### config.mk
export PLATFORM = asap7
export DESIGN_NAME = wb_load_tracker
export DESIGN_NICKNAME = d
export VERILOG_FILES = /design/src/rtl/wb_load_tracker_pkg.sv /design/src/rtl/wb_load_tracker_load_extend.sv /design/src/rtl/wb_load_tracker.sv
export SDC_FILE = /design/constraint.sdc
export NUM_CORES = 1
export LEC_CHECK = 0
export BUFFER_PORTS_ARGS = -buffer_cell BUFx2_ASAP7_75t_R
export CAP_MARGIN = 20
export CORE_MARGIN = 1.2
export CORE_UTILIZATION = 40
export CORNER = WC
export CTS_BUF_LIST = BUFx4_ASAP7_75t_R BUFx8_ASAP7_75t_R
export DETAILED_ROUTE_END_ITERATION = 6
export PLACE_DENSITY = 0.7
export SETUP_SLACK_MARGIN = 10.0
export SYNTH_ARGS = -nofsm -noshare
export SYNTH_HDL_FRONTEND = slang
export SYNTH_SLANG_ARGS = --single-unit
### constraint.sdc
# times in ps, capacitances in fF
create_clock -name clk -period 840 [get_ports clk]
set_clock_uncertainty 10 [all_clocks]
set_input_delay 168 -clock clk [delete_from_list [all_inputs] [get_ports clk]]
set_output_delay 168 -clock clk [all_outputs]
set_load 5 [all_outputs]
### src/rtl/wb_load_tracker_pkg.sv
// wb_load_tracker_pkg: shared entry type and load funct3 encodings for the writeback load tracker.
package wb_load_tracker_pkg;
    localparam int WBT_OFF_W = 3;

    typedef enum logic [2:0] {
        F3_LB  = 3'b000,
        F3_LH  = 3'b001,
        F3_LW  = 3'b010,
        F3_LD  = 3'b011,
        F3_LBU = 3'b100,
        F3_LHU = 3'b101,
        F3_LWU = 3'b110
    } load_f3_e;

    typedef struct packed {
        logic                 regf_we;
        logic [4:0]           rd_addr;
        logic [2:0]           funct3;
        logic [WBT_OFF_W-1:0] offset;
    } wbt_entry_t;

    // ld/lwu only exist on a 64-bit data path
    function automatic logic f3_illegal(input logic [2:0] f3, input int data_w);
        return f3 == 3'b111 || (data_w == 32 && (f3 == F3_LD || f3 == F3_LWU));
    endfunction
endpackage

### src/rtl/wb_load_tracker_load_extend.sv
// wb_load_tracker_load_extend: combinational load data alignment and sign/zero extension.
module wb_load_tracker_load_extend
    import wb_load_tracker_pkg::*;
#(
    parameter  int DATA_W = 32,
    localparam int OFF_W  = $clog2(DATA_W / 8)
) (
    input  logic [2:0]        i_funct3,
    input  logic [OFF_W-1:0]  i_offset,
    input  logic [DATA_W-1:0] i_raw,
    output logic [DATA_W-1:0] o_data,
    output logic              o_illegal
);
    logic [7:0]  w_b;
    logic [15:0] w_h;
    logic [31:0] w_w;

    assign w_b       = 8'(i_raw >> {i_offset, 3'b000});
    assign w_h       = 16'(i_raw >> {i_offset[OFF_W-1:1], 4'b0000});
    assign w_w       = (DATA_W == 64) ? 32'(i_raw >> {i_offset[OFF_W-1], 5'b00000}) : 32'(i_raw);
    assign o_illegal = f3_illegal(i_funct3, DATA_W);

    assign o_data = o_illegal              ? '0 :
                    i_funct3 == F3_LB      ? DATA_W'($signed(w_b)) :
                    i_funct3 == F3_LBU     ? DATA_W'(w_b) :
                    i_funct3 == F3_LH      ? DATA_W'($signed(w_h)) :
                    i_funct3 == F3_LHU     ? DATA_W'(w_h) :
                    i_funct3 == F3_LW      ? DATA_W'($signed(w_w)) :
                    i_funct3 == F3_LWU     ? DATA_W'(w_w) :
                                             i_raw;
endmodule

### src/rtl/wb_load_tracker.sv
// wb_load_tracker: in-order tracker of outstanding dmem requests driving a registered
// register-file write port and a busy-rd scoreboard for load-use stalls.
module wb_load_tracker
    import wb_load_tracker_pkg::*;
#(
    parameter  int DEPTH  = 4,
    parameter  int DATA_W = 32,
    localparam int OFF_W  = $clog2(DATA_W / 8),
    localparam int CW     = $clog2(DEPTH) + 1
) (
    input  logic              clk,
    input  logic              rst_n,
    input  logic              iss_valid,
    output logic              iss_ready,
    input  logic              iss_regf_we,
    input  logic [4:0]        iss_rd_addr,
    input  logic [2:0]        iss_funct3,
    input  logic [OFF_W-1:0]  iss_offset,
    input  logic              dmem_resp,
    input  logic [DATA_W-1:0] dmem_rdata,
    output logic              o_regf_we,
    output logic [4:0]        o_rd_addr,
    output logic [DATA_W-1:0] o_write_data,
    output logic [31:0]       o_busy_rd,
    output logic [CW-1:0]     o_outstanding,
    output logic              o_err
);
    localparam int PW = $clog2(DEPTH);

    wbt_entry_t        r_q [DEPTH];
    logic [PW-1:0]     r_head, r_tail;
    logic [CW-1:0]     r_count;
    logic              r_we, r_err;
    logic [4:0]        r_rd;
    logic [DATA_W-1:0] r_data;
    logic              w_push, w_pop, w_illegal;
    logic [DATA_W-1:0] w_ext;
    logic [31:0]       w_busy;

    // ready comes from the registered count only, so a pop never frees a slot in the same cycle
    assign iss_ready = r_count != CW'(DEPTH);
    assign w_push    = iss_valid & iss_ready;
    assign w_pop     = dmem_resp & (r_count != '0);

    wb_load_tracker_load_extend #(.DATA_W(DATA_W)) u_ext (
        .i_funct3  (r_q[r_head].funct3),
        .i_offset  (r_q[r_head].offset[OFF_W-1:0]),
        .i_raw     (dmem_rdata),
        .o_data    (w_ext),
        .o_illegal (w_illegal)
    );

    always_ff @(posedge clk)
        if (w_push) r_q[r_tail] <= '{regf_we: iss_regf_we, rd_addr: iss_rd_addr,
                                     funct3: iss_funct3, offset: WBT_OFF_W'(iss_offset)};

    always_ff @(posedge clk or negedge rst_n)
        if (!rst_n) begin
            r_head  <= '0;
            r_tail  <= '0;
            r_count <= '0;
            r_we    <= 1'b0;
            r_rd    <= '0;
            r_data  <= '0;
            r_err   <= 1'b0;
        end else begin
            r_tail  <= r_tail + PW'(w_push);
            r_head  <= r_head + PW'(w_pop);
            r_count <= r_count + CW'(w_push) - CW'(w_pop);
            r_we    <= w_pop & r_q[r_head].regf_we & (r_q[r_head].rd_addr != '0) & ~w_illegal;
            r_err   <= r_err | (dmem_resp & ~w_pop) | (w_pop & w_illegal);
            if (w_pop) begin
                r_rd   <= r_q[r_head].rd_addr;
                r_data <= w_ext;
            end
        end

    // slot i is valid when its distance from head is below count
    always_comb begin
        w_busy = '0;
        for (int i = 0; i < DEPTH; i++)
            if ({1'b0, PW'(i) - r_head} < r_count && r_q[i].regf_we) w_busy[r_q[i].rd_addr] = 1'b1;
        w_busy[0] = 1'b0;
    end

    assign o_regf_we     = r_we;
    assign o_rd_addr     = r_rd;
    assign o_write_data  = r_data;
    assign o_busy_rd     = w_busy;
    assign o_outstanding = r_count;
    assign o_err         = r_err;
endmodule

### asap7_excerpts/config.mk
# Some lines of asap7/config.mk
# A value set with ?= is a default, which the design's own settings replace.
export DONT_USE_CELLS          = *x1p*_ASAP7* *xp*_ASAP7*
export DONT_USE_CELLS          += SDF* ICG*
export MIN_ROUTING_LAYER       ?= M2
export MIN_CLK_ROUTING_LAYER   ?= M4
export MAX_ROUTING_LAYER       ?= M7
### asap7_excerpts/tech.lef
# Some lines of asap7/lef/asap7_tech_1x_201209.lef
LAYER M2
  TYPE ROUTING ;
  DIRECTION HORIZONTAL ;
  WIDTH 0.018 ;
  PITCH 0.045 0.036 ;
END M2
LAYER M3
  TYPE ROUTING ;
  DIRECTION VERTICAL ;
  PITCH 0.036 ;
  WIDTH 0.018 ;
END M3
LAYER M4
  TYPE ROUTING ;
  DIRECTION HORIZONTAL ;
  PITCH 0.048 ;
  WIDTH 0.024 ;
END M4
LAYER M5
  TYPE ROUTING ;
  DIRECTION VERTICAL ;
  PITCH 0.048 ;
  WIDTH 0.024 ;
END M5
LAYER M6
  TYPE ROUTING ;
  DIRECTION HORIZONTAL ;
  PITCH 0.064 ;
  WIDTH 0.032 ;
END M6
LAYER M7
  TYPE ROUTING ;
  DIRECTION VERTICAL ;
  PITCH 0.064 ;
  WIDTH 0.032 ;
  TYPE ROUTING ;
  DIRECTION VERTICAL ;
END M7
# Some lines of asap7/lef/asap7sc7p5t_28_R_1x_220121a.lef
SITE asap7sc7p5t
  CLASS CORE ;
  SIZE 0.054 BY 0.270 ;
END asap7sc7p5t
### asap7_excerpts/setRC.tcl
# Some lines of asap7/setRC.tcl
# kohm/um and fF/um, for estimates until the routed wires are extracted.
set_layer_rc -layer M2 -resistance 4.62311E-02 -capacitance 1.84542E-01
set_layer_rc -layer M3 -resistance 3.63251E-02 -capacitance 1.53955E-01
set_layer_rc -layer M4 -resistance 2.03083E-02 -capacitance 1.89434E-01
set_layer_rc -layer M5 -resistance 1.93005E-02 -capacitance 1.71593E-01
set_layer_rc -layer M6 -resistance 1.18619E-02 -capacitance 1.76146E-01
set_layer_rc -layer M7 -resistance 1.25311E-02 -capacitance 1.47030E-01
set_wire_rc -signal -resistance 3.23151E-02 -capacitance 1.73323E-01
set_wire_rc -clock -resistance 5.13971E-02 -capacitance 1.44549E-01
### asap7_excerpts/cells.lib
/* Parts of the Liberty data used for synthesis and timing (excerpt, values as in the source).
   Cells: for some kinds of gate, the type with the most total area after synthesis of run 1. Some
   cells of the worst setup path after synthesis of run 1 are included. Some of that path's arcs
   have their delay table, with only the index points near the path's slews and loads. Where several
   tables fit an arc's edges, the slowest sets its delay; tables that set no delay on this path are
   left out. The other tables are samples, cut to their first index points. Units and nominal
   conditions, the same in each file, are given once. Other cells, attributes and tables are
   omitted. */
/* asap7/lib/NLDM/asap7sc7p5t_AO_RVT_SS_nldm_211120.lib.gz */
library (asap7sc7p5t_AO_RVT_SS_nldm_211120) {
  delay_model : table_lookup;
  capacitive_load_unit (1,ff);
  leakage_power_unit : "1pW";
  time_unit : "1ps";
  voltage_unit : "1V";
  nom_temperature : 100;
  nom_voltage : 0.63;
  operating_conditions (PVT_0P63V_100C) {
    process : 1;
    temperature : 100;
    voltage : 0.63;
  }
  lu_table_template (delay_template_7x7_x1) {
    variable_1 : input_net_transition;
    variable_2 : total_output_net_capacitance;
  }
  power_lut_template (power_template_7x7_x1) {
    variable_1 : input_transition_time;
    variable_2 : total_output_net_capacitance;
  }
  cell (AO21x1_ASAP7_75t_R) {
    area : 0.08748;
    pin (Y) {
      direction : output;
      function : "(A1 * A2) + (B)";
      timing () {
        related_pin : "A2";
        timing_sense : positive_unate;
        timing_type : combinational;
        cell_fall (delay_template_7x7_x1) {
          index_1 ("10, 20, 40");
          index_2 ("1.44, 2.88, 5.76");
          values ( \
            "34.3991, 42.2846, 56.7174", \
            "37.2763, 45.1823, 59.6192", \
            "42.9665, 50.8931, 65.2625" \
          );
        }
      }
    }
    pin (A1) {
      direction : input;
      capacitance : 0.514506;
    }
    pin (A2) {
      direction : input;
      capacitance : 0.528252;
    }
    pin (B) {
      direction : input;
      capacitance : 0.529141;
    }
  }
  cell (AO221x1_ASAP7_75t_R) {
    area : 0.1458;
    leakage_power () {
      value : 1552.65;
    }
    pin (Y) {
      direction : output;
      function : "(A1 * A2) + (B1 * B2) + (C)";
      timing () {
        related_pin : "B1";
        timing_sense : positive_unate;
        timing_type : combinational;
        when : "(A1 * !A2 * B2 * !C)";
        cell_rise (delay_template_7x7_x1) {
          index_1 ("20, 40");
          index_2 ("2.88, 5.76");
          values ( \
            "54.1213, 73.0739", \
            "60.7578, 79.7477" \
          );
        }
      }
      internal_power () {
        related_pin : "C";
        when : "(!A1 * !A2 * !B1 * !B2)";
        rise_power (power_template_7x7_x1) {
          index_1 ("5, 10, 20");
          index_2 ("0.72, 1.44");
          values ( \
            "0.0803944, 0.0831683", \
            "0.0791177, 0.0819606", \
            "0.0761658, 0.0785536" \
          );
        }
      }
    }
    pin (A1) {
      direction : input;
      capacitance : 0.437155;
    }
    pin (A2) {
      direction : input;
      capacitance : 0.404668;
    }
    pin (B1) {
      direction : input;
      capacitance : 0.483656;
    }
    pin (B2) {
      direction : input;
      capacitance : 0.451061;
    }
    pin (C) {
      direction : input;
      capacitance : 0.447895;
    }
  }
}
/* asap7/lib/NLDM/asap7sc7p5t_INVBUF_RVT_SS_nldm_220122.lib.gz */
library (asap7sc7p5t_INVBUF_RVT_SS_nldm_211120) {
  lu_table_template (delay_template_7x7_x1) {
    variable_1 : input_net_transition;
    variable_2 : total_output_net_capacitance;
  }
  cell (BUFx3_ASAP7_75t_R) {
    area : 0.08748;
    pin (Y) {
      direction : output;
      function : "A";
      timing () {
        related_pin : "A";
        timing_sense : positive_unate;
        timing_type : combinational;
        cell_rise (delay_template_7x7_x1) {
          index_1 ("10, 20, 40, 80, 160");
          index_2 ("5.76, 11.52");
          values ( \
            "33.8478, 46.5008", \
            "37.5719, 50.2205", \
            "44.2903, 56.9299", \
            "54.324, 67.0602", \
            "68.4197, 81.1013" \
          );
        }
      }
    }
    pin (A) {
      direction : input;
      capacitance : 0.587707;
    }
  }
  cell (INVx1_ASAP7_75t_R) {
    area : 0.04374;
    leakage_power () {
      value : 707.158;
    }
    pin (Y) {
      direction : output;
      function : "!A";
      timing () {
        related_pin : "A";
        timing_sense : negative_unate;
        timing_type : combinational;
        cell_fall (delay_template_7x7_x1) {
          index_1 ("20, 40, 80, 160");
          index_2 ("1.44, 2.88, 5.76");
          values ( \
            "17.2632, 24.2587, 38.2193", \
            "23.5335, 31.9242, 45.8725", \
            "32.2549, 44.0278, 61.344", \
            "43.8698, 60.0924, 84.6722" \
          );
        }
      }
    }
    pin (A) {
      direction : input;
      capacitance : 0.578766;
    }
  }
}
/* asap7/lib/NLDM/asap7sc7p5t_SEQ_RVT_SS_nldm_220123.lib */
library (asap7sc7p5t_SEQ_RVT_SS_nldm_220123) {
  lu_table_template (delay_template_7x7) {
    variable_1 : input_net_transition;
    variable_2 : total_output_net_capacitance;
  }
  power_lut_template (passive_power_template_7x1) {
    variable_1 : input_transition_time;
  }
  cell (DFFASRHQNx1_ASAP7_75t_R) {
    area : 0.37908;
    leakage_power () {
      value : 4004.39;
    }
    pin (QN) {
      direction : output;
      function : "IQN";
      timing () {
        related_pin : "CLK";
        timing_sense : non_unate;
        timing_type : rising_edge;
        cell_rise (delay_template_7x7) {
          index_1 ("5, 10");
          index_2 ("2.88, 5.76, 11.52");
          values ( \
            "97.0244, 119.339, 158.132", \
            "98.8772, 121.191, 159.987" \
          );
        }
      }
    }
    pin (CLK) {
      direction : input;
      capacitance : 0.433982;
      internal_power () {
        when : "(!D * !RESETN * !SETN * !QN)";
        rise_power (passive_power_template_7x1) {
          index_1 ("5, 10, 20");
          values ( \
            "0.212268, 0.210696, 0.208206" \
          );
        }
      }
    }
    pin (D) {
      direction : input;
      capacitance : 0.527811;
    }
    pin (RESETN) {
      direction : input;
      capacitance : 0.704025;
    }
    pin (SETN) {
      direction : input;
      capacitance : 1.02641;
    }
    ff (IQN,IQNN) {
      clear : "!SETN";
      clocked_on : "CLK";
      next_state : "!D";
      preset : "!RESETN";
    }
  }
}
/* asap7/lib/NLDM/asap7sc7p5t_SIMPLE_RVT_SS_nldm_211120.lib.gz */
library (asap7sc7p5t_SIMPLE_RVT_SS_nldm_211120) {
  lu_table_template (delay_template_7x7_x1) {
    variable_1 : input_net_transition;
    variable_2 : total_output_net_capacitance;
  }
  cell (AND3x1_ASAP7_75t_R) {
    area : 0.08748;
    pin (Y) {
      direction : output;
      function : "(A * B * C)";
      timing () {
        related_pin : "C";
        timing_sense : positive_unate;
        timing_type : combinational;
        cell_rise (delay_template_7x7_x1) {
          index_1 ("20, 40");
          index_2 ("1.44, 2.88, 5.76");
          values ( \
            "43.3285, 53.571, 72.5493", \
            "47.1267, 57.3482, 76.3289" \
          );
        }
      }
    }
    pin (A) {
      direction : input;
      capacitance : 0.548668;
    }
    pin (B) {
      direction : input;
      capacitance : 0.511133;
    }
    pin (C) {
      direction : input;
      capacitance : 0.510343;
    }
  }
  cell (NOR2x1_ASAP7_75t_R) {
    area : 0.08748;
    leakage_power () {
      value : 1352.53;
    }
    pin (Y) {
      direction : output;
      function : "(!A * !B)";
      timing () {
        related_pin : "B";
        timing_sense : negative_unate;
        timing_type : combinational;
        cell_rise (delay_template_7x7_x1) {
          index_1 ("20, 40");
          index_2 ("1.44, 2.88");
          values ( \
            "21.2471, 30.6211", \
            "26.8619, 36.9603" \
          );
        }
      }
    }
    pin (A) {
      direction : input;
      capacitance : 0.940205;
    }
    pin (B) {
      direction : input;
      capacitance : 0.955654;
    }
  }
}
# Yosys cells after proc, flatten, opt, wreduce, memory -nomap -nowiden
# Memory sizes are Yosys's and may differ from the RTL's.
# Index checks and enable logic that the tools add are counted.
[totals] register_bits=46 n_memories=1 rom_bits=0 output_inout_bits=75 ram_bits=44 latchBits=0
[classes] mul=0 n_addsub=8 n_reduce_logical=13 bitwise=14 mux=19 n_div=0 n_shift=2 eq_ne=7 order_cmp=12
[mem_list] memory="r_q" depth=4 word_bits=11 rd=5 rd_clocked_by_memory_dff=0 wr=1 line_no="wb_load_tracker.sv:30" text="wbt_entry_t r_q [DEPTH];"
[ops] operator="32-bit 2-to-1 mux" count=9
[ops] operator="32-bit bitwise OR" count=3
[ops] operator="32-bit by 5-bit right shift with 16-bit output" count=1
[ops] operator="32-bit by 5-bit right shift with 8-bit output" count=1
[ops] operator="5-bit by 6-bit < comparator with 1-bit output, second input constant" count=4
[ops] operator="1-bit demux with 5-bit select" count=4
[ops] operator="5-bit by 1-bit greater-or-equal comparator with 1-bit output, second input constant" count=4
[ops] operator="3-bit equality test, second input constant" count=4
[ops] operator="2-bit by 3-bit < comparator with 1-bit output" count=4
[ops] operator="1-bit logical AND" count=8
[ops] operator="1-bit AND" count=7
[ops] operator="1-bit 2-to-1 mux" count=6
[ops] operator="5-bit nonzero test" count=1
[ops] operator="2-bit by 1-bit adder with 2-bit output" count=2
[ops] operator="1-bit by 2-bit subtractor with 2-bit output, first input constant" count=2
[ops] operator="2-bit subtractor, first input constant" count=2
[ops] operator="3-bit by 1-bit adder with 3-bit output" count=1
[ops] operator="3-bit by 1-bit equality test with 1-bit output, second input constant" count=1
[ops] operator="3-bit by 2-bit equality test with 1-bit output, second input constant" count=1
[ops] operator="3-bit zero test" count=1
[ops] operator="3-bit inequality test, second input constant" count=1
[ops] operator="3-bit nonzero test" count=1
[ops] operator="3-bit by 1-bit subtractor with 3-bit output" count=1
[ops] operator="1-bit logical OR" count=2
[ops] operator="other kinds (2)" count=4

# Logic depth before layout (Yosys ltp)
# Gate-level depths: netlist of run 1.
# An unclocked memory read counts as a cell.
[depth] depth_word=12 ltp_mapped=11 ltp_nobuf=7

# Modules after synthesis
# From an unflattened synthesis of run 1, not the netlist that was laid out.
[hier_totals] hier_cells=792 hier_area_um2=93.837
[by_module_without_submodules] mod="wb_load_tracker" seq_area_each_um2=30.268 area_each_um2=78.280 n_inst=1 cells_each=641
[by_module_without_submodules] mod="wb_load_tracker_load_extend" seq_area_each_um2=0.000 area_each_um2=15.557 n_inst=1 cells_each=151

# Least setup slack after synthesis of run 1
# OpenSTA, ideal clock, no wires.
[synth_timing] path_type="flip-flop to output port" from="register r_head[1]" to="output port o_busy_rd[16]" n_path_buf=2 setup_slack_ps=151.7 arrival_time_ps=510.3 stages_incl_launch_ff=10 cell_sequence="DFFASRHQNx1 -> BUFx3 -> BUFx3 -> INVx1 -> AND2x2 -> AO221x1 -> AO21x1 -> NOR2x1 -> AND3x1 -> AO221x1"
[synth_via] elab_chain_cells=10 elab_cells_between_ends=19 cone_classes="add/sub (4); order compare (4); mux (4); bitwise (3); reduce/logical (4)"
[synth_lines] item="start, declared" line_no="wb_load_tracker.sv:31" text="logic [PW-1:0] r_head, r_tail;"
[synth_lines] item="start signal, assigned" line_no="wb_load_tracker.sv:68" text="r_head <= r_head + PW'(w_pop);"
[synth_lines] item="1-bit by 2-bit subtractor with 2-bit output" line_no="wb_load_tracker.sv:82" text="if ({1'b0, PW'(i) - r_head} < r_count && r_q[i].regf_we) w_busy[r_q[i].rd_addr] = 1'b1;"
[synth_lines] item="2-bit by 3-bit < comparator with 1-bit output" line_no="wb_load_tracker.sv:82"
[synth_lines] item="1-bit logical AND" line_no="wb_load_tracker.sv:82"
[synth_lines] item="32-bit 2-to-1 mux" line_no="wb_load_tracker.sv:82"
[synth_lines] item="32-bit bitwise OR (no source line)"
[synth_lines] item="32-bit 2-to-1 mux" line_no="wb_load_tracker.sv:82"
[synth_lines] item="32-bit bitwise OR (no source line)"
[synth_lines] item="32-bit 2-to-1 mux" line_no="wb_load_tracker.sv:82"
[synth_lines] item="32-bit bitwise OR (no source line)"
[synth_lines] item="32-bit 2-to-1 mux (*)" line_no="wb_load_tracker.sv:82"
[synth_lines] item="end, declared" line_no="wb_load_tracker.sv:24" text="output logic [31:0] o_busy_rd,"
# Mark *: on every way between the ends. The rest lies on a longest branch, timed or not.

# Worst setup path after layout of run 1
[layout_timing] from="register r_head[0]" to="output port o_busy_rd[10]"
# The elaborated chain is that of the path after synthesis.

# Use of the excerpt's cells after synthesis of run 1
[synth_cell_usage] cell="DFFASRHQNx1" count=46 total_area_um2=17.438
[synth_cell_usage] cell="AO221x1" count=48 total_area_um2=6.998
[synth_cell_usage] cell="AO21x1" count=68 total_area_um2=5.949
[synth_cell_usage] cell="NOR2x1" count=65 total_area_um2=5.686
[synth_cell_usage] cell="INVx1" count=95 total_area_um2=4.155
[synth_cell_usage] cell="AND3x1" count=38 total_area_um2=3.324
[synth_cell_usage] cell="BUFx3" count=12 total_area_um2=1.050
[synth_cell_usage] cell="other types (25)" count=329 total_area_um2=41.888
[synth_cell_usage] cell="all cells" count=701 total_area_um2=86.489

# Slew, load and delay along the worst setup path after synthesis of run 1
# OpenSTA, ideal clock, no wires.
[synth_launch] path_type="flip-flop to output port" launch_clk_at_ps=0.0
[synth_arcs] cell="DFFASRHQNx1" arc="CLK->QN" edges="rise->rise" input_slew_ps=0.0 output_load_fF=4.48 cell_delay_ps=107.6
[synth_arcs] cell="BUFx3" arc="A->Y" edges="rise->rise" input_slew_ps=83.7 output_load_fF=6.32 cell_delay_ps=56.2
[synth_arcs] cell="BUFx3" arc="A->Y" edges="rise->rise" input_slew_ps=37.7 output_load_fF=8.08 cell_delay_ps=48.6
[synth_arcs] cell="INVx1" arc="A->Y" edges="rise->fall" input_slew_ps=44.5 output_load_fF=1.93 cell_delay_ps=27.5
[synth_arcs] cell="AND2x2" arc="A->Y" edges="fall->fall" input_slew_ps=29.5 output_load_fF=0.45 cell_delay_ps=35.1
[synth_arcs] cell="AO221x1" arc="C->Y" edges="fall->fall" input_slew_ps=11.0 output_load_fF=0.53 cell_delay_ps=44.5
[synth_arcs] cell="AO21x1" arc="A2->Y" edges="fall->fall" input_slew_ps=18.2 output_load_fF=1.91 cell_delay_ps=39.3
[synth_arcs] cell="NOR2x1" arc="B->Y" edges="fall->rise" input_slew_ps=27.1 output_load_fF=1.98 cell_delay_ps=26.8
[synth_arcs] cell="AND3x1" arc="C->Y" edges="rise->rise" input_slew_ps=40.0 output_load_fF=1.93 cell_delay_ps=50.6
[synth_arcs] cell="AO221x1" arc="B1->Y" edges="rise->rise" input_slew_ps=38.0 output_load_fF=5.00 cell_delay_ps=74.1
[synth_path_end] arrival_time_ps=510.3 t_required_ps=662.0 setup_slack_ps=151.7

==> results.sh, run 1 <==
export IMPL_cts_tree="built"
export IMPL_m4WireLength_um=189
export IMPL_wl_mm=2.098
export IMPL_fp_dieW_um=17.10
export IMPL_grt_use_total_pct=8.361
export IMPL_insertion_delay_ps=99
export IMPL_dieArea_sq_um=292.5
export IMPL_synth_top_area_cell="DFFASRHQNx1"
export IMPL_relSlewSlack_pct=31.35
export IMPL_route_layer_m2_wl_um=842
export IMPL_gp_congestion=0.5823
export IMPL_ys_types=32
export IMPL_rsz0062_at_grt="false"
export IMPL_viasPerCell=7.615
export IMPL_max_cap_viol_count=0
export IMPL_pre_cts_ws_ps=141.2
export IMPL_fin_crit_ps=803.6
export IMPL_slew_viol_final=0
export IMPL_port_buffer_count=120
export IMPL_tightest_slew_ps=219.7
export IMPL_worst_path_max_fanout=10
export IMPL_die_height_um=17.10
export IMPL_cts_root_buf="BUFx4"
export IMPL_fmax_mhz=1244
export IMPL_dr_pass1_iters=6
export IMPL_place_inst=924
export IMPL_start_util_pct=41.30
export IMPL_async_flop_share_pct=51.11
export IMPL_post_synth_cell_area_avg_sq_um=0.1234
export IMPL_multiInputGateArea_sq_um=46.99
export IMPL_hold_viol=0
export IMPL_ctsHtreeMaxLevel=3
export IMPL_cts_sinks=90
export IMPL_layout_cells_non_filler=940
export IMPL_drc=0
export IMPL_grt_max_degree=29
export IMPL_regArea_sq_um=30.27
export IMPL_first_global_vias=6216
export IMPL_syn_to_final_growth_pct=14.04
export IMPL_final_fill_count=1121
export IMPL_drive_gt1_share_pct=32.13
export IMPL_synth_main_ff_cell="DFFASRHQNx1"
export IMPL_period_share_pct=95.66
export IMPL_n_antenna_cell=0
export IMPL_dr_wl_m3_um=990
export IMPL_yosys_register_bits=90
export IMPL_startpoint_type="flip-flop"
export IMPL_netlist_area_sq_um=86.49
export IMPL_core_region_area_sq_um=209.4
export IMPL_antenna_left=0
export IMPL_setup_slack_ps=36.45
export IMPL_post_route_util_pct=47.10
export IMPL_num_rows=53
export IMPL_synth_top_cell_area_share_pct=20.16
export IMPL_fin_nets=877
export IMPL_grt_overflow=0
export IMPL_ys_top_cells_by_count="95 x INVx1, 68 x AO21x1, 65 x NOR2x1"
export IMPL_status="complete, no violations"
export IMPL_wl_per_cell_um=2.232
export IMPL_yosys_top_cells_area="DFFASRHQNx1 20%, DFFHQNx1 15%, AO221x1 8.1%, AO21x1 6.9%, NOR2x1 6.6%"
export IMPL_clk_pin_slew_ps=46
export IMPL_fin_tns_setup_ps=0
export IMPL_drt_iter0_drc=282
export IMPL_postCtsSetupBuffers=0
export IMPL_syn_inst=701
export IMPL_required_ps=662
export IMPL_crit_type="flip-flop to output pin"
export IMPL_critPathArrivalTime_ps=626
export IMPL_power_leakage_nw=996.5
export IMPL_setup_viol=0
export IMPL_hold_path_class="input port to asynchronous set/reset pin"
export IMPL_grt_pass1_wl_mm=3.233
export IMPL_clockBufferDepth=2
export IMPL_io_pin_count=122
export IMPL_via_count=7158
export IMPL_cts_buffers=9
export IMPL_dp_hpwl_mm=1.588
export IMPL_hold_ws_ps=82.71
export IMPL_synth_yosys_seq_area_share_pct=35.00
export IMPL_synth_most_common_cell="INVx1"
export IMPL_ys_warn_count=1
export IMPL_critPathCaptureType="output pin"
export IMPL_power_density_nw_per_um2=7962
export IMPL_peakVddDrop_mv=2.289
==> flip-flops by register name (all words and copies together), names as in the netlist <==
register	flops
o_err	1
r_tail	2
o_regf_we	1
o_write_data	32
r_q	44
r_head	2
o_rd_addr	5
o_outstanding	3
==> per-layer routing <==
layer,vias to the layer above,part of all wire [%],GRT usage (%)
M3,504,47,15.84
M7,-,0,0
M2,3872,40,20.41
M1,2683,-,-
M5,0,3.6,2.448
M6,0,0,0
M4,99,9.0,2.126
==> cells in the final DEF (no fill, tap or decap) <==
cell / count
DFFHQNx1: 44
TIEHIx1: 46
AO211x2: 2
OAI21x1: 7
AOI21x1: 2
NOR2x1: 65
BUFx2: 134
INVx3: 1
OR5x1: 1
INVx5: 1
AO22x1: 12
INVx1: 94
TIELOx1: 1
OR2x2: 22
INVx2: 1
CKINVDCx5p33: 1
OR3x2: 1
OA211x2: 34
DFFASRHQNx1: 46
OR3x1: 1
OA21x2: 14
INVx4: 2
AND3x1: 38
OR2x6: 1
XOR2x2: 2
AO32x1: 46
AO21x1: 68
CKINVDCx6p67: 2
AND2x2: 32
FAx1: 1
NAND2x1: 39
BUFx4: 9
XNOR2x2: 6
AO221x1: 48
AND4x1: 7
MAJx2: 2
AND3x2: 1
==> power by group <==
part | internal (W) | switching [W] | leakage [nW]
sequential | 0.000176 | 0.0000478 | 238
combinational | 0.000227 | 0.000275 | 731
clock | 0.0000198 | 0.0000386 | 27.1
==> worst max-delay path, cell delays in order (launching register included) <==
cell	delay [ps]
DFFASRHQNx1	143
BUFx2	61
AO21x1	37
AO221x1	45
AO21x1	40
INVx1	21
AND2x2	36
AND3x1	52
AO221x1	46
BUFx2	43
==> cells by family after synthesis <==
kind of cell	share of synthesized area (%)
AND/OR/NAND/NOR	21.33
XOR/XNOR	1.483
AO/OA/AOI/OAI	30.98
flip-flops	35.00
adder cells (fa/ha/maj)	0.5394
other	0.1011
buffers and inverters	10.57
==> layout make-up <==
class / instances / share of cell area, %
clock buffers: 9 / 0.9313
clock inverters: 7 / 1.390
inverters: 95 / 4.228
multi-input cells: 452 / 47.64
flip-flops and latches: 90 / 30.69
well taps: 106 / 3.134
tie cells: 47 / 2.084
repair buffers: 134 / 9.904
==> through the flow <==
step	total power, W	cell area (sq um)
2_1_floorplan	0.0006760	88.46
3_3_place_gp	0.0007238	96.33
3_5_place_dp	0.0007270	96.33
4_1_cts	0.0007832	98.62
5_1_grt	0.0008154	98.63
6_report	0.0007853	98.63
==> timing repair <==
item,4_1_cts,5_1_grt
setup endpoints to repair,0,15
gates resized for setup,0,1
hold buffers,0,0
==> worst paths after layout <==
kind                                       from          endpoint  slack (ps)  cells after the start
worst max-delay path                  r_head[0]     o_busy_rd[10]          36                      9
worst min-delay path                      rst_n         r_tail[0]          83                      1
worst max register to register        r_head[1]  o_write_data[18]         145                      9
worst min register to register  o_write_data[6]   o_write_data[6]          89                      2
max in group asynchronous                 rst_n  o_write_data[12]         565                      2
min in group clk                o_write_data[6]   o_write_data[6]          89                      2
Power figures use the tool's default switching activity.
==> inputs of run 2 (changes only) <==
CELL_PAD_IN_SITES_DETAIL_PLACEMENT = 1   (was not set)
CELL_PAD_IN_SITES_GLOBAL_PLACEMENT = 2   (was not set)
CORE_UTILIZATION = 30   (was 40)
CTS_BUF_LIST = BUFx8_ASAP7_75t_R   (was BUFx4_ASAP7_75t_R BUFx8_ASAP7_75t_R)
PLACE_DENSITY = 0.78   (was 0.7)
==> run 2 against run 1 <==
Against the previous run:
- via count up 2.5%
- sequential share of layout area fell by 0.18 points
- cell area rose by 0.59%
- register-to-register slack better by 11 ps
- first-iteration DRC count rose by 17%
- combinational power up 2%
==> results.sh, run 2 (same netlist as run 1, synthesis figures left out) <==
export IMPL_relSlewSlack_pct=42.17
export IMPL_cts_sinks=90
export IMPL_drc=0
export IMPL_via_count=7339
export IMPL_insertion_delay_ps=81
export IMPL_status="complete, no violations"
export IMPL_wl_per_cell_um=2.513
export IMPL_required_ps=662
export IMPL_cts_buffers=9
export IMPL_wl_mm=2.410
export IMPL_io_pin_count=122
export IMPL_worst_path_max_fanout=14
export IMPL_final_cell_mix="133 x BUFx2, 95 x INVx1, 68 x AO21x1"
export IMPL_hold_path_class="flip-flop to flip-flop"
export IMPL_num_rows=62
export IMPL_cts_root_buf="BUFx8"
export IMPL_power_density_nw_per_um2=8158
export IMPL_period_share_pct=91.36
export IMPL_drive_gt1_share_pct=32.10
export IMPL_die_height_um=19.38
export IMPL_dr_pass1_iters=4
export IMPL_syn_to_final_growth_pct=14.72
export IMPL_drt_iter0_drc=329
export IMPL_core_region_area_sq_um=282.9
export IMPL_n_antenna_cell=0
export IMPL_r2r_cells=9
export IMPL_post_cts_resize_count=0
export IMPL_critPathArrivalTime_ps=589
export IMPL_clockBufferDepth=2
export IMPL_m3_usage_pct=13.83
export IMPL_slew_viol_final=0
export IMPL_postCtsSetupBuffers=0
export IMPL_tightest_slew_ps=185.1
export IMPL_grt_max_degree=38
export IMPL_layout_cells_non_filler=959
export IMPL_ctsHtreeMaxLevel=3
export IMPL_final_common_cell="BUFx2"
export IMPL_whs_path_depth=2
export IMPL_hold_viol=0
export IMPL_place_inst=943
export IMPL_port_buffer_count=120
export IMPL_grt_busiest_layer="M2"
export IMPL_setup_slack_ps=72.62
export IMPL_fin_crit_ps=767.4
export IMPL_fin_tns_setup_ps=0
export IMPL_grt_use_total_pct=7.584
export IMPL_grt_pass1_wl_mm=3.555
export IMPL_grt_overflow=0
export IMPL_dieArea_sq_um=375.5
export IMPL_gp_congestion=0.5697
export IMPL_holdBufCountCts=0
export IMPL_m4_usage_pct=1.849
export IMPL_power_leakage_nw=1012
export IMPL_crit_type="flip-flop to output pin"
export IMPL_cts_tree="built"
export IMPL_critPathCaptureType="output pin"
export IMPL_post_route_util_pct=35.07
export IMPL_largest_register_ff_count=44
export IMPL_dp_hpwl_mm=1.821
export IMPL_setup_viol=0
export IMPL_regMostFlops="r_q"
export IMPL_fmax_mhz=1303
export IMPL_viasPerCell=7.653
export IMPL_fp_dieW_um=19.38
export IMPL_startpoint_type="flip-flop"
export IMPL_grtUsagem2_pct=19.31
export IMPL_pre_cts_ws_ps=167.0
export IMPL_start_util_pct=30.57
export IMPL_fin_nets=878
export IMPL_finalPower_w=0.0008094
export IMPL_max_cap_viol_count=0
export IMPL_antenna_left=0
export IMPL_rsz0062_at_grt="false"
export IMPL_first_global_vias=6382
export IMPL_peakVddDrop_mv=1.895
export IMPL_clk_pin_slew_ps=31
## run 2: cell count changes in the layout (fill, tap and decap cells not counted), sizes merged
| cell | change |
|---|---|
| CKINVDC | -3 |
| INV | +3 |
| BUF | +1 |
## run 2: final timing paths
kind / start / to / slack [ps]
min reg2reg: o_write_data[1] / o_write_data[1] / 91
max: r_head[0] / o_busy_rd[6] / 73
min: o_write_data[1] / o_write_data[1] / 91
max reg2reg: r_head[1] / o_write_data[31] / 156
max in group asynchronous: rst_n / o_write_data[25] / 544
min in group asynchronous: rst_n / o_write_data[17] / 101
## run 2: through the flow
stage	cell area (sq um)	hold slack (ps)
after detailed placement	96.96	91.69
after global routing	99.22	94.07
final	99.22	90.84
after CTS	99.22	91.68
after floorplan	88.46	88.41
after global placement	96.96	90.38
## run 2: routing by layer
layer / up-vias / share of wire, % / wire (um)
M4: 93 / 9.8 / 235
M1: 2685 / - / -
M6: 0 / 0 / 0
M2: 4036 / 43 / 1028
M3: 525 / 44 / 1050
M7: - / 0 / 0
M5: 0 / 3.9 / 95
## run 2: worst max-delay path, cell delays in order (launching register included)
cell	delay [ps]
DFFASRHQNx1	95
BUFx2	58
OR2x2	49
MAJx2	44
AOI21x1	29
AND3x1	78
AND3x1	50
AO21x1	25
AO221x1	32
BUFx2	45
## run 2: area by class of cell
type	count	area, sq um
tap	124	3.616
fill	1757	183.7
tie	47	2.056
inverter	95	4.155
clock inverter	7	0.6853
timing repair buffer	135	9.871
sequential	90	30.27
multi-input combinational	452	46.99
clock buffer	9	1.575
## run 2: power breakdown
| part | internal, W | total (W) | switching [W] |
|---|---|---|---|
| combinational | 0.000228 | 0.000514 | 0.000286 |
| clock | 0.0000326 | 0.0000723 | 0.0000397 |
| sequential | 0.000177 | 0.000223 | 0.0000454 |
| total | 0.000437 | 0.000809 | 0.000371 |
==> inputs of run 3 (changes only) <==
CORE_ASPECT_RATIO = 0.7   (was not set)
==> run 3 against run 2 <==
Against the previous run:
- die area rose by 0.35%
- total power rose by 0.32%
- highest routed layer unchanged
- hold slack lost 0.66 ps
- combinational power about the same
- first-iteration DRC count shrank 41%
- flip-flop and latch count is the same
- cell area shrank 0.53%
- largest cell class unchanged
- sequential power increased by 2%
- final cell count down 2.0%
- critical path depth fell by 2
==> results.sh, run 3 (same netlist as run 1, synthesis figures left out) <==
export IMPL_final_cell_mix="136 x BUFx2, 96 x INVx1, 68 x AO21x1"
export IMPL_dieArea_sq_um=376.9
export IMPL_syn_to_final_growth_pct=14.11
export IMPL_fmax_mhz=1286
export IMPL_regMostFlops="r_q"
export IMPL_post_cts_resize_count=0
export IMPL_wl_mm=2.528
export IMPL_critPathCaptureType="output pin"
export IMPL_tightest_slew_ps=227.7
export IMPL_rsz0062_at_grt="false"
export IMPL_holdBufCountCts=0
export IMPL_stdcell_area_sq_um=98.69
export IMPL_power_switching_w=0.0003707
export IMPL_n_antenna_cell=0
export IMPL_status="complete, no violations"
export IMPL_highest_signal_layer="M5"
export IMPL_min_from="o_write_data[4]"
export IMPL_final_common_cell="BUFx2"
export IMPL_r2r_cells=8
export IMPL_postCtsSetupBuffers=0
export IMPL_clockBufferDepth=2
export IMPL_route_layer_m2_wl_mm=1.132
export IMPL_via_count=7368
export IMPL_num_rows=52
export IMPL_layout_cells_non_filler=940
export IMPL_first_global_vias=6565
export IMPL_regArea_sq_um=30.27
export IMPL_r2r_setup_slack_ps=154
export IMPL_power_density_nw_per_um2=8227
export IMPL_grt_overflow=0
export IMPL_crit_type="flip-flop to output pin"
export IMPL_largest_register_ff_count=44
export IMPL_power_leakage_nw=1013
export IMPL_cts_tree="built"
export IMPL_r2r_start="r_head[1]"
export IMPL_drive_gt1_share_pct=32.06
export IMPL_p_clk_share_pct=8.8
export IMPL_fp_dieW_um=22.69
export IMPL_required_ps=662
export IMPL_worst_r2r_endpoint="o_write_data[17]"
export IMPL_hold_ws_ps=90.18
export IMPL_m4WireLength_um=242
export IMPL_critPathArrivalTime_ps=600
export IMPL_io_pin_count=122
export IMPL_drc=0
export IMPL_grt_pass1_wl_mm=3.729
export IMPL_cts_root_buf="BUFx8"
export IMPL_clk_pin_slew_ps=26
export IMPL_fin_nets=879
export IMPL_hold_viol=0
export IMPL_core_region_area_sq_um=284.3
export IMPL_insertion_delay_ps=80
export IMPL_hold_path_class="flip-flop to flip-flop"
export IMPL_slew_viol_final=0
export IMPL_worstHoldEndpoint="o_write_data[4]"
export IMPL_viasPerCell=7.838
export IMPL_p_comb_share_pct=63.1
export IMPL_relSlewSlack_pct=28.83
export IMPL_dr_wl_m3_mm=1.037
export IMPL_wl_per_cell_um=2.689
export IMPL_worst_path_max_fanout=21
export IMPL_cts_buffers=9
export IMPL_gp_congestion=0.5859
export IMPL_multiInputGateArea_sq_um=46.99
export IMPL_internal_power_w=0.0004403
export IMPL_antenna_left=0
export IMPL_grt_use_total_pct=7.894
export IMPL_place_inst=924
export IMPL_cts_sinks=90
export IMPL_max_cap_viol_count=0
export IMPL_ctsHtreeMaxLevel=3
export IMPL_port_buffer_count=120
export IMPL_dr_pass1_iters=4
export IMPL_period_share_pct=92.56
export IMPL_fin_crit_ps=777.5
export IMPL_die_height_um=16.61
export IMPL_fin_tns_setup_ps=0
export IMPL_whs_path_depth=2
export IMPL_start_util_pct=30.42
export IMPL_netSwitchingFraction_pct=45.65
export IMPL_placed_area_sq_um=96.42
export IMPL_dp_hpwl_mm=1.947
export IMPL_grt_max_degree=39
export IMPL_peakVddDrop_mv=2.182
export IMPL_startpoint_type="flip-flop"
export IMPL_setup_viol=0
export IMPL_final_fill_count=1718
export IMPL_drt_iter0_drc=194
export IMPL_p_seq_share_pct=28.1
run 3: worst max-delay path by stage:
stage,from,to,slack (ps),cells past startpoint
finish,r_head[1],o_busy_rd[17],62,7
global route,r_head[1],o_busy_rd[9],41,7
CTS,r_head[1],o_busy_rd[9],64,7
detailed placement,r_head[1],o_busy_rd[11],157,7
global placement,r_head[1],o_busy_rd[30],157,7
floorplan,r_head[1],o_busy_rd[16],152,9
run 3: per-layer routing:
| metal | vias up | GRT usage, % |
|---|---|---|
| M7 | - | 0 |
| M6 | 0 | 0 |
| M5 | 0 | 2.512 |
| M4 | 121 | 2.304 |
| M3 | 518 | 12.87 |
| M2 | 4042 | 21.36 |
| M1 | 2687 | - |
run 3: layout make-up:
class / count / share of cell area, %
well taps: 104 / 3.073
inverters: 95 / 4.210
repair buffers: 136 / 10.05
clock inverters: 6 / 0.5318
tie cells: 47 / 2.083
flip-flops and latches: 90 / 30.67
multi-input cells: 452 / 47.61
clock buffers: 10 / 1.773
run 3: power by group through the flow:
stage,clock [W],combinational [W],sequential [W]
after floorplan,0,0.000469,0.000207
after global placement,0,0.000509,0.000230
after detailed placement,0,0.000511,0.000230
after CTS,0.0000728,0.000512,0.000227
after global routing,0.0000757,0.000538,0.000232
final,0.0000716,0.000512,0.000228
run 3: through the flow:
| stage | total power [W] | utilization (%) | worst slack, ps |
|---|---|---|---|
| finish | 0.0008120 | 34.71 | 62.47 |
| floorplan | 0.0006760 | - | 151.7 |
| CTS | 0.0008123 | 34.71 | 64.03 |
| global route | 0.0008456 | 34.71 | 41.41 |
| global placement | 0.0007395 | 33.91 | 157.0 |
| detailed placement | 0.0007411 | 33.91 | 157.3 |
run 3: critical path, stage by stage, from the launching register on:
cell and delay, ps:
DFFASRHQNx1 135, BUFx2 91, AO221x1 59, AO21x1 41
NOR2x1 36, AND3x1 56, AO221x1 49, BUFx2 46
